### src/rtl/data_cache_miss_controller.sv
// Data cache miss sequencer: stalls the data memory stage on a miss, writes back a dirty
// victim, refills the line from the next level, strobes the fill, and counts misses.
`timescale 1ns / 1ps
module data_cache_miss_controller #(
  parameter int unsigned DATA_WIDTH        = 32,
  parameter int unsigned D_CACHE_LW_WIDTH  = 3,
  parameter int unsigned D_CACHE_SW_WIDTH  = 2,
  parameter int unsigned LINE_OFFSET_WIDTH = 4,
  parameter int unsigned MISS_COUNT_WIDTH  = 16
) (
  input  logic                        CLK,
  input  logic                        RST,
  input  logic [D_CACHE_LW_WIDTH-1:0] DATA_CACHE_LOAD,
  input  logic [D_CACHE_SW_WIDTH-1:0] DATA_CACHE_STORE,
  input  logic [DATA_WIDTH-1:0]       ACCESS_ADDRESS,
  input  logic                        CACHE_HIT,
  input  logic                        VICTIM_DIRTY,
  input  logic [DATA_WIDTH-1:0]       VICTIM_ADDRESS,
  input  logic                        L2_REQ_READY,
  input  logic                        L2_RESP_VALID,
  output logic                        STALL_DATA_MEMORY_STAGE,
  output logic                        L2_REQ_VALID,
  output logic                        L2_REQ_WRITE,
  output logic [DATA_WIDTH-1:0]       L2_REQ_ADDRESS,
  output logic                        CACHE_FILL_ENABLE,
  output logic [MISS_COUNT_WIDTH-1:0] MISS_COUNT
);

  typedef enum logic [2:0] {
    StIdle,
    StWbReq,
    StWbWait,
    StRfReq,
    StRfWait,
    StFill
  } state_e;

  localparam logic [DATA_WIDTH-1:0]       LineMask = {DATA_WIDTH{1'b1}} << LINE_OFFSET_WIDTH;
  localparam logic [MISS_COUNT_WIDTH-1:0] CountMax = {MISS_COUNT_WIDTH{1'b1}};

  state_e                      state_q, state_d;
  logic [DATA_WIDTH-1:0]       miss_line_q, miss_line_d;
  logic [DATA_WIDTH-1:0]       req_addr_q, req_addr_d;
  logic [MISS_COUNT_WIDTH-1:0] miss_count_q, miss_count_d;

  logic access;
  logic miss;
  logic req_valid;
  logic req_write;
  logic fill;

  assign access = (DATA_CACHE_LOAD != '0) || (DATA_CACHE_STORE != '0);
  assign miss   = access && !CACHE_HIT;

  always_comb begin
    state_d      = state_q;
    miss_line_d  = miss_line_q;
    req_addr_d   = req_addr_q;
    miss_count_d = miss_count_q;
    req_valid    = 1'b0;
    req_write    = 1'b0;
    fill         = 1'b0;
    case (state_q)
      StIdle: begin
        if (miss) begin
          miss_line_d  = ACCESS_ADDRESS & LineMask;
          miss_count_d = (miss_count_q == CountMax) ? miss_count_q : miss_count_q + 1'b1;
          if (VICTIM_DIRTY) begin
            state_d    = StWbReq;
            req_addr_d = VICTIM_ADDRESS & LineMask;
          end else begin
            state_d    = StRfReq;
            req_addr_d = ACCESS_ADDRESS & LineMask;
          end
        end
      end
      StWbReq: begin
        req_valid = 1'b1;
        req_write = 1'b1;
        if (L2_REQ_READY) state_d = StWbWait;
      end
      StWbWait: begin
        if (L2_RESP_VALID) begin
          req_addr_d = miss_line_q;
          state_d    = StRfReq;
        end
      end
      StRfReq: begin
        req_valid = 1'b1;
        if (L2_REQ_READY) state_d = StRfWait;
      end
      StRfWait: begin
        if (L2_RESP_VALID) state_d = StFill;
      end
      StFill: begin
        fill    = 1'b1;
        state_d = StIdle;
      end
      default: state_d = StIdle;
    endcase
  end

  always_ff @(posedge CLK) begin
    if (RST) begin
      state_q      <= StIdle;
      miss_line_q  <= '0;
      req_addr_q   <= '0;
      miss_count_q <= '0;
    end else begin
      state_q      <= state_d;
      miss_line_q  <= miss_line_d;
      req_addr_q   <= req_addr_d;
      miss_count_q <= miss_count_d;
    end
  end

  // Strobes are held low while reset is asserted so an abandoned request never leaks out.
  assign L2_REQ_VALID            = req_valid && !RST;
  assign L2_REQ_WRITE            = req_write && !RST;
  assign CACHE_FILL_ENABLE       = fill && !RST;
  assign L2_REQ_ADDRESS          = req_addr_q;
  assign MISS_COUNT              = miss_count_q;
  assign STALL_DATA_MEMORY_STAGE = (state_q != StIdle) || miss;

endmodule

### config.mk
export PLATFORM = ihp-sg13g2
export DESIGN_NAME = data_cache_miss_controller
export DESIGN_NICKNAME = d
export VERILOG_FILES = /design/src/rtl/data_cache_miss_controller.sv
export SDC_FILE = /design/constraint.sdc
export NUM_CORES = 1
export LEC_CHECK = 0
export ABC_CLOCK_PERIOD_IN_PS = 1570
export BUFFER_PORTS_ARGS = -buffer_cell sg13g2_buf_4
export CAP_MARGIN = 30
export CORE_UTILIZATION = 54
export CTS_CLUSTER_SIZE = 7
export DETAILED_ROUTE_END_ITERATION = 6
export GPL_ROUTABILITY_DRIVEN = 0
export PLACE_DENSITY = 0.89
export SYNTH_ARGS = -nofsm -noshare
export SYNTH_HDL_FRONTEND = slang
export SYNTH_SLANG_ARGS = --single-unit
export TNS_END_PERCENT = 5
### constraint.sdc
create_clock -name CLK -period 1.57 [get_ports CLK]
set_input_delay 0.314 -clock CLK [delete_from_list [all_inputs] [get_ports CLK]]
set_output_delay 0.314 -clock CLK [all_outputs]
set_load 0.01 [all_outputs]
==> results of run 1 <==
## Yosys cell counts (5+ instances only)
master	count	area share [%]
nand3b_1	5	0.83
nand2_1	117	11
nor2b_1	31	3.7
dfrbpq_1	75	48
inv_1	10	0.71
o21ai_1	43	5.1
nor2_1	11	1.0
a21oi_1	99	12
buf_8	9	2.8
buf_1	30	2.8
buf_4	8	1.5
nand3_1	39	4.6
nand4_1	8	1.1
## power by group through the flow
stage / Sequential (W) / Clock, W / Combinational (W)
5_1_grt: 0.00282 / 0.00137 / 0.000785
3_3_place_gp: 0.00283 / 0 / 0.000678
6_report: 0.00282 / 0.00129 / 0.000705
4_1_cts: 0.00282 / 0.00131 / 0.000703
2_1_floorplan: 0.00284 / 0 / 0.000421
3_5_place_dp: 0.00284 / 0 / 0.000698
## worst max-delay path, stage by stage (launching register included)
cell	delay, ns
dfrbpq_1	0.21
buf_1	0.15
inv_1	0.09
nand2_1	0.07
nor3_1	0.10
buf_4	0.12
## per-stage QoR
step | power (W) | cells | utilization, % | area (µm²) | hold slack (ns)
2_1_floorplan | 0.00326 | 595 | - | 8240 | 0.278
3_3_place_gp | 0.00351 | 728 | 70.9 | 9850 | 0.284
3_5_place_dp | 0.00354 | 728 | 70.9 | 9850 | 0.291
4_1_cts | 0.00483 | 750 | 73.9 | 10300 | 0.142
5_1_grt | 0.00498 | 750 | 73.9 | 10300 | 0.133
6_report | 0.00481 | 750 | 73.9 | 10300 | 0.155
## cells by family after synthesis
| logic type | Yosys count | synth area share, % |
|---|---|---|
| flip-flops | 75 | 47.9 |
| buffers and inverters | 60 | 8.18 |
| AND/OR/NAND/NOR | 231 | 25.5 |
| multiplexers | 2 | 0.473 |
| other | 2 | 0.189 |
| AO/OA/AOI/OAI | 147 | 17.6 |
| XOR/XNOR | 1 | 0.189 |
## routing by layer
layer,vias up,part of all wire [%],track usage [%]
Metal4,0,4.3,0.231
Metal1,2200,-,-
Metal3,136,40,13.3
Metal5,-,0,0
Metal2,1847,56,26.8
## sequential cells by signal, indices dropped and copies added (netlist names)
name,flops
L2_REQ_ADDRESS,28
miss_line_q,28
MISS_COUNT,16
state_q,3
## worst min-delay path by stage
stage,startpoint,end,slack (ns),cells after the start
3_3_place_gp,miss_line_q[7],miss_line_q[7],0.28,2
5_1_grt,ACCESS_ADDRESS[29],miss_line_q[29],0.13,3
4_1_cts,ACCESS_ADDRESS[26],miss_line_q[26],0.14,3
3_5_place_dp,miss_line_q[26],miss_line_q[26],0.29,2
6_report,ACCESS_ADDRESS[26],miss_line_q[26],0.16,3
2_1_floorplan,miss_line_q[10],miss_line_q[10],0.28,2
## cell usage in the layout (no fill, tap or decap), types with 11 or more instances in the layout
cell,instances
buf_1,60
nor2b_1,31
a21oi_1,99
nand3_1,39
inv_1,15
tiehi,75
buf_8,17
nor2_1,11
o21ai_1,43
dfrbpq_1,75
buf_4,115
nand2_1,117
## layout make-up
class / instances / area [µm²] / share of cell area [%]
Tie cell: 79 / 573 / 5.58
Clock buffer: 17 / 392 / 3.82
Timing Repair Buffer: 183 / 2190 / 21.3
Sequential cell: 75 / 3670 / 35.8
Inverter: 10 / 54.4 / 0.530
Clock inverter: 5 / 27.2 / 0.265
Multi-Input combinational cell: 381 / 3360 / 32.7
==> impl_metrics.env, run 1 <==
export IMPL_via_count=4183
export IMPL_metal2_length_mm=9.32
export IMPL_drv_slew=0
export IMPL_cts_buffers=17
export IMPL_holdCritPathClass="input pin to flop"
export IMPL_power_frac_seq_pct=58.6
export IMPL_cts_max_level=4
export IMPL_taps=0
export IMPL_fillerInstances=657
export IMPL_viasPerCell=5.58
export IMPL_area_growth_syn_to_layout_pct=33.8
export IMPL_rsz0062_at_grt="no"
export IMPL_power_switching_w=0.000941
export IMPL_ctsHoldBuffers=0
export IMPL_port_buffers=114
export IMPL_yosysUniqueCellTypes=31
export IMPL_power_density_nw_per_um2=468
export IMPL_setup_ws_ns=0.174
export IMPL_worst_pin_slew_ns=0.228
export IMPL_fin_tns_setup_ns=0
export IMPL_syn_inst=518
export IMPL_num_antenna_cells=0
export IMPL_path_class="flop to output port"
export IMPL_synth_ff_type="dfrbpq_1"
export IMPL_slew_headroom_pct=90.9
export IMPL_die_area_um2=23800
export IMPL_drc_errors=0
export IMPL_power_frac_clock_pct=26.7
export IMPL_cts_root_buffer_cell="buf_4"
export IMPL_grt_max_degree=17
export IMPL_postCtsSetupBuffers=0
export IMPL_path_clk_slew_ns=0.03
export IMPL_clkSinkCount=75
export IMPL_die_w_um=154
export IMPL_cts_tree="built"
export IMPL_die_y_um=154
export IMPL_antenna_found_initial=0
export IMPL_dpl_worst_slack_ns=0.0680
export IMPL_wirelength_mm=16.6
export IMPL_min_period_ns=1.40
export IMPL_firstDrtPassIters=4
export IMPL_metal4_wirelength_um=714
export IMPL_drive_above_1_share_pct=19.1
export IMPL_ys_ff_latch=75
export IMPL_cts_repair_resize_count=0
export IMPL_metal3_length_mm=6.59
export IMPL_grt_first_pass_wirelength_mm=26.5
export IMPL_swShare_pct=19.6
export IMPL_critPathLaunchType="flop"
export IMPL_max_freq_mhz=716
export IMPL_setup_viol_count_final=0
export IMPL_rows=31
export IMPL_critPathCapture="CACHE_FILL_ENABLE"
export IMPL_p_comb_share_pct=14.7
export IMPL_wire_per_inst_um=22.2
export IMPL_drt_initial_drc_count=259
export IMPL_num_io_pins=127
export IMPL_p_int_w=0.00386
export IMPL_timing_final_crit_share_pct=88.9
export IMPL_cts_buffer_depth=2
export IMPL_clk_latency_ns=0.33
export IMPL_clock_skew_ns=0.00328
export IMPL_nNetsFinal=822
export IMPL_hold_viol=0
export IMPL_r2r_end="MISS_COUNT[12]"
export IMPL_reg2reg_depth=7
export IMPL_avgSynthCellArea_um2=14.8
export IMPL_initial_core_util_pct=55.3
export IMPL_ir_drop_v=0.00925
export IMPL_overflow=0
export IMPL_yosysWarnings=1
export IMPL_drv_fanout=1
export IMPL_grt_util_all_layers_pct=9.66
export IMPL_ant_nets=0
export IMPL_cap_viol_max_count=0
export IMPL_end_kind="output port"
export IMPL_path_max_fanout=7
export IMPL_crit_start="state_q[1]"
export IMPL_arrival_ns=1.08
export IMPL_netlist_area_um2=7680
export IMPL_synth_seq_area_share_pct=47.9
export IMPL_reg2reg_slack_ns=0.19
export IMPL_violations="fanout limit"
export IMPL_place_detailed_hpwl_mm=13.6
export IMPL_worstPathRequired_ns=1.26
export IMPL_grt_pass1_vias=4123
export IMPL_status="finished, violations left"
export IMPL_regToRegStartpoint="MISS_COUNT[1]"
export IMPL_leakage_nw=293
export IMPL_core_um2=13900
Note: power is estimated with default switching activity, not from simulation.
==> inputs of run 2 (changes only) <==
Settings changed: CTS_BUF_LIST from default to sg13g2_buf_4 sg13g2_buf_8 sg13g2_buf_16, SKIP_LAST_GASP from default to 1.
==> impl_metrics.env, run 2 (same netlist as run 1, synthesis figures left out) <==
export IMPL_rsz0062_at_grt="yes"
export IMPL_nNetsFinal=822
export IMPL_worst_pin_slew_ns=0.327
export IMPL_end_kind="output port"
export IMPL_dp_cells=728
export IMPL_wire_per_inst_um=23.0
export IMPL_leakage_nw=288
export IMPL_setup_viol_count_final=0
export IMPL_overflow=0
export IMPL_initial_core_util_pct=55.3
export IMPL_core_um2=13900
export IMPL_drc_errors=0
export IMPL_worstPathRequired_ns=1.26
export IMPL_rows=31
export IMPL_grt_pass1_vias=4144
export IMPL_drt_initial_drc_count=333
export IMPL_holdCritPathClass="input pin to flop"
export IMPL_cts_tree="built"
export IMPL_reg2reg_slack_ns=0.17
export IMPL_grt_util_all_layers_pct=10.0
export IMPL_clock_skew_ns=0.00430
export IMPL_timing_final_crit_share_pct=93.5
export IMPL_place_detailed_hpwl_mm=13.6
export IMPL_max_freq_mhz=681
export IMPL_die_w_um=154
export IMPL_wirelength_mm=17.2
export IMPL_cts_buffers=17
export IMPL_layout_common_cells="nand2_1, buf_4, a21oi_1, tiehi, dfrbpq_1"
export IMPL_slew_headroom_pct=87.0
export IMPL_hold_viol=0
export IMPL_regToRegStartpoint="MISS_COUNT[1]"
export IMPL_viasPerCell=5.59
export IMPL_clk_latency_ns=0.45
export IMPL_cts_max_level=4
export IMPL_status="finished, violations left"
export IMPL_placed_area_um2=9850
export IMPL_drv_fanout=1
export IMPL_via_count=4190
export IMPL_grt_max_degree=17
export IMPL_layout_commonest_cell="nand2_1"
export IMPL_path_max_fanout=8
export IMPL_power_density_nw_per_um2=539
export IMPL_r2r_end="MISS_COUNT[12]"
export IMPL_cap_viol_max_count=0
export IMPL_violations="fanout limit"
export IMPL_whs_endpoint="miss_line_q[26]"
export IMPL_clkSinkCount=75
export IMPL_fillerInstances=598
export IMPL_antenna_found_initial=0
export IMPL_die_y_um=154
export IMPL_hold_slack_ns=0.0340
export IMPL_critPathLaunchType="flop"
export IMPL_reg2reg_depth=7
export IMPL_ir_drop_v=0.00779
export IMPL_dpl_worst_slack_ns=0.0680
export IMPL_drv_slew=0
export IMPL_num_io_pins=127
export IMPL_area_growth_syn_to_layout_pct=38.5
export IMPL_ant_nets=0
export IMPL_num_antenna_cells=0
export IMPL_path_class="flop to output port"
export IMPL_setup_ws_ns=0.102
export IMPL_port_buffers=114
export IMPL_cts_buffer_depth=2
export IMPL_arrival_ns=1.15
export IMPL_fin_tns_setup_ns=0
export IMPL_cts_root_buffer_cell="buf_4"
export IMPL_path_clk_slew_ns=0.04
export IMPL_instances_no_fill=750
export IMPL_taps=0
export IMPL_ctsHoldBuffers=0
export IMPL_finalInstanceArea_um2=10600
export IMPL_drive_above_1_share_pct=19.6
export IMPL_firstDrtPassIters=6
export IMPL_min_delay_start="ACCESS_ADDRESS[26]"
export IMPL_min_path_cells=3
export IMPL_min_period_ns=1.47
export IMPL_die_area_um2=23800
export IMPL_grt_first_pass_wirelength_mm=27.3
==> run 2: changes by cell type in the layout (fill, tap and decap cells not counted) <==
cell	before	now
buf_8	17	1
dfrbpq_2	0	1
dfrbpq_1	75	74
buf_16	0	16
nor3_1	2	1
nor2_2	1	2
nor3_2	0	1
buf_4	115	116
nor2_1	11	10
buf_1	60	59
==> run 2: worst max path at each step <==
stage | start | slack (ns) | depth (start not counted) | to
finish | state_q[0] | 0.10 | 4 | L2_REQ_WRITE
global route | state_q[1] | -0.01 | 5 | L2_REQ_WRITE
CTS | state_q[1] | 0.04 | 5 | CACHE_FILL_ENABLE
detailed placement | DATA_CACHE_LOAD[1] | 0.07 | 7 | L2_REQ_ADDRESS[21]
global placement | DATA_CACHE_LOAD[1] | 0.07 | 7 | L2_REQ_ADDRESS[24]
floorplan | DATA_CACHE_LOAD[1] | 0.34 | 7 | MISS_COUNT[3]
==> run 2: power by group <==
group | switching [W] | internal, W
clock network | 0.000632 | 0.00156
logic | 0.000393 | 0.000325
registers | 0.0000504 | 0.00277
total | 0.00108 | 0.00465
==> run 2: area by class of cell <==
type                            instances  area, µm²  area share, %
Timing Repair Buffer                  183       2190           20.6
Tie cell                               79        573           5.39
Clock buffer                           17        740           6.96
Multi-Input combinational cell        381       3370           31.7
Clock inverter                          5       27.2          0.256
Inverter                               10       54.4          0.512
Sequential cell                        75       3680           34.6
==> run 2: layer usage <==
layer | track usage (%) | routed length, µm | vias up
Metal1 | - | - | 2197
Metal2 | 28.6 | 9900 | 1861
Metal3 | 13.4 | 6730 | 132
Metal4 | 0.0192 | 616 | 0
Metal5 | 0 | 0 | -
==> run 2: stage by stage <==
| stage | util [%] | power [W] |
|---|---|---|
| 6_report | 76.6 | 0.00573 |
| 5_1_grt | 76.6 | 0.00592 |
| 4_1_cts | 76.4 | 0.00575 |
| 3_5_place_dp | 70.9 | 0.00354 |
| 3_3_place_gp | 70.9 | 0.00351 |
| 2_1_floorplan | - | 0.00326 |
==> run 2: what timing repair did <==
item	CTS	global route
setup buffers	0	0
endpoints found under the setup margin	2	3
resized for setup	1	4
==> run 2: worst max-delay path: stages (launching register included) <==
cell	delay, ns
dfrbpq_1	0.19
buf_1	0.16
nand2_1	0.12
nor3_1	0.11
buf_4	0.12
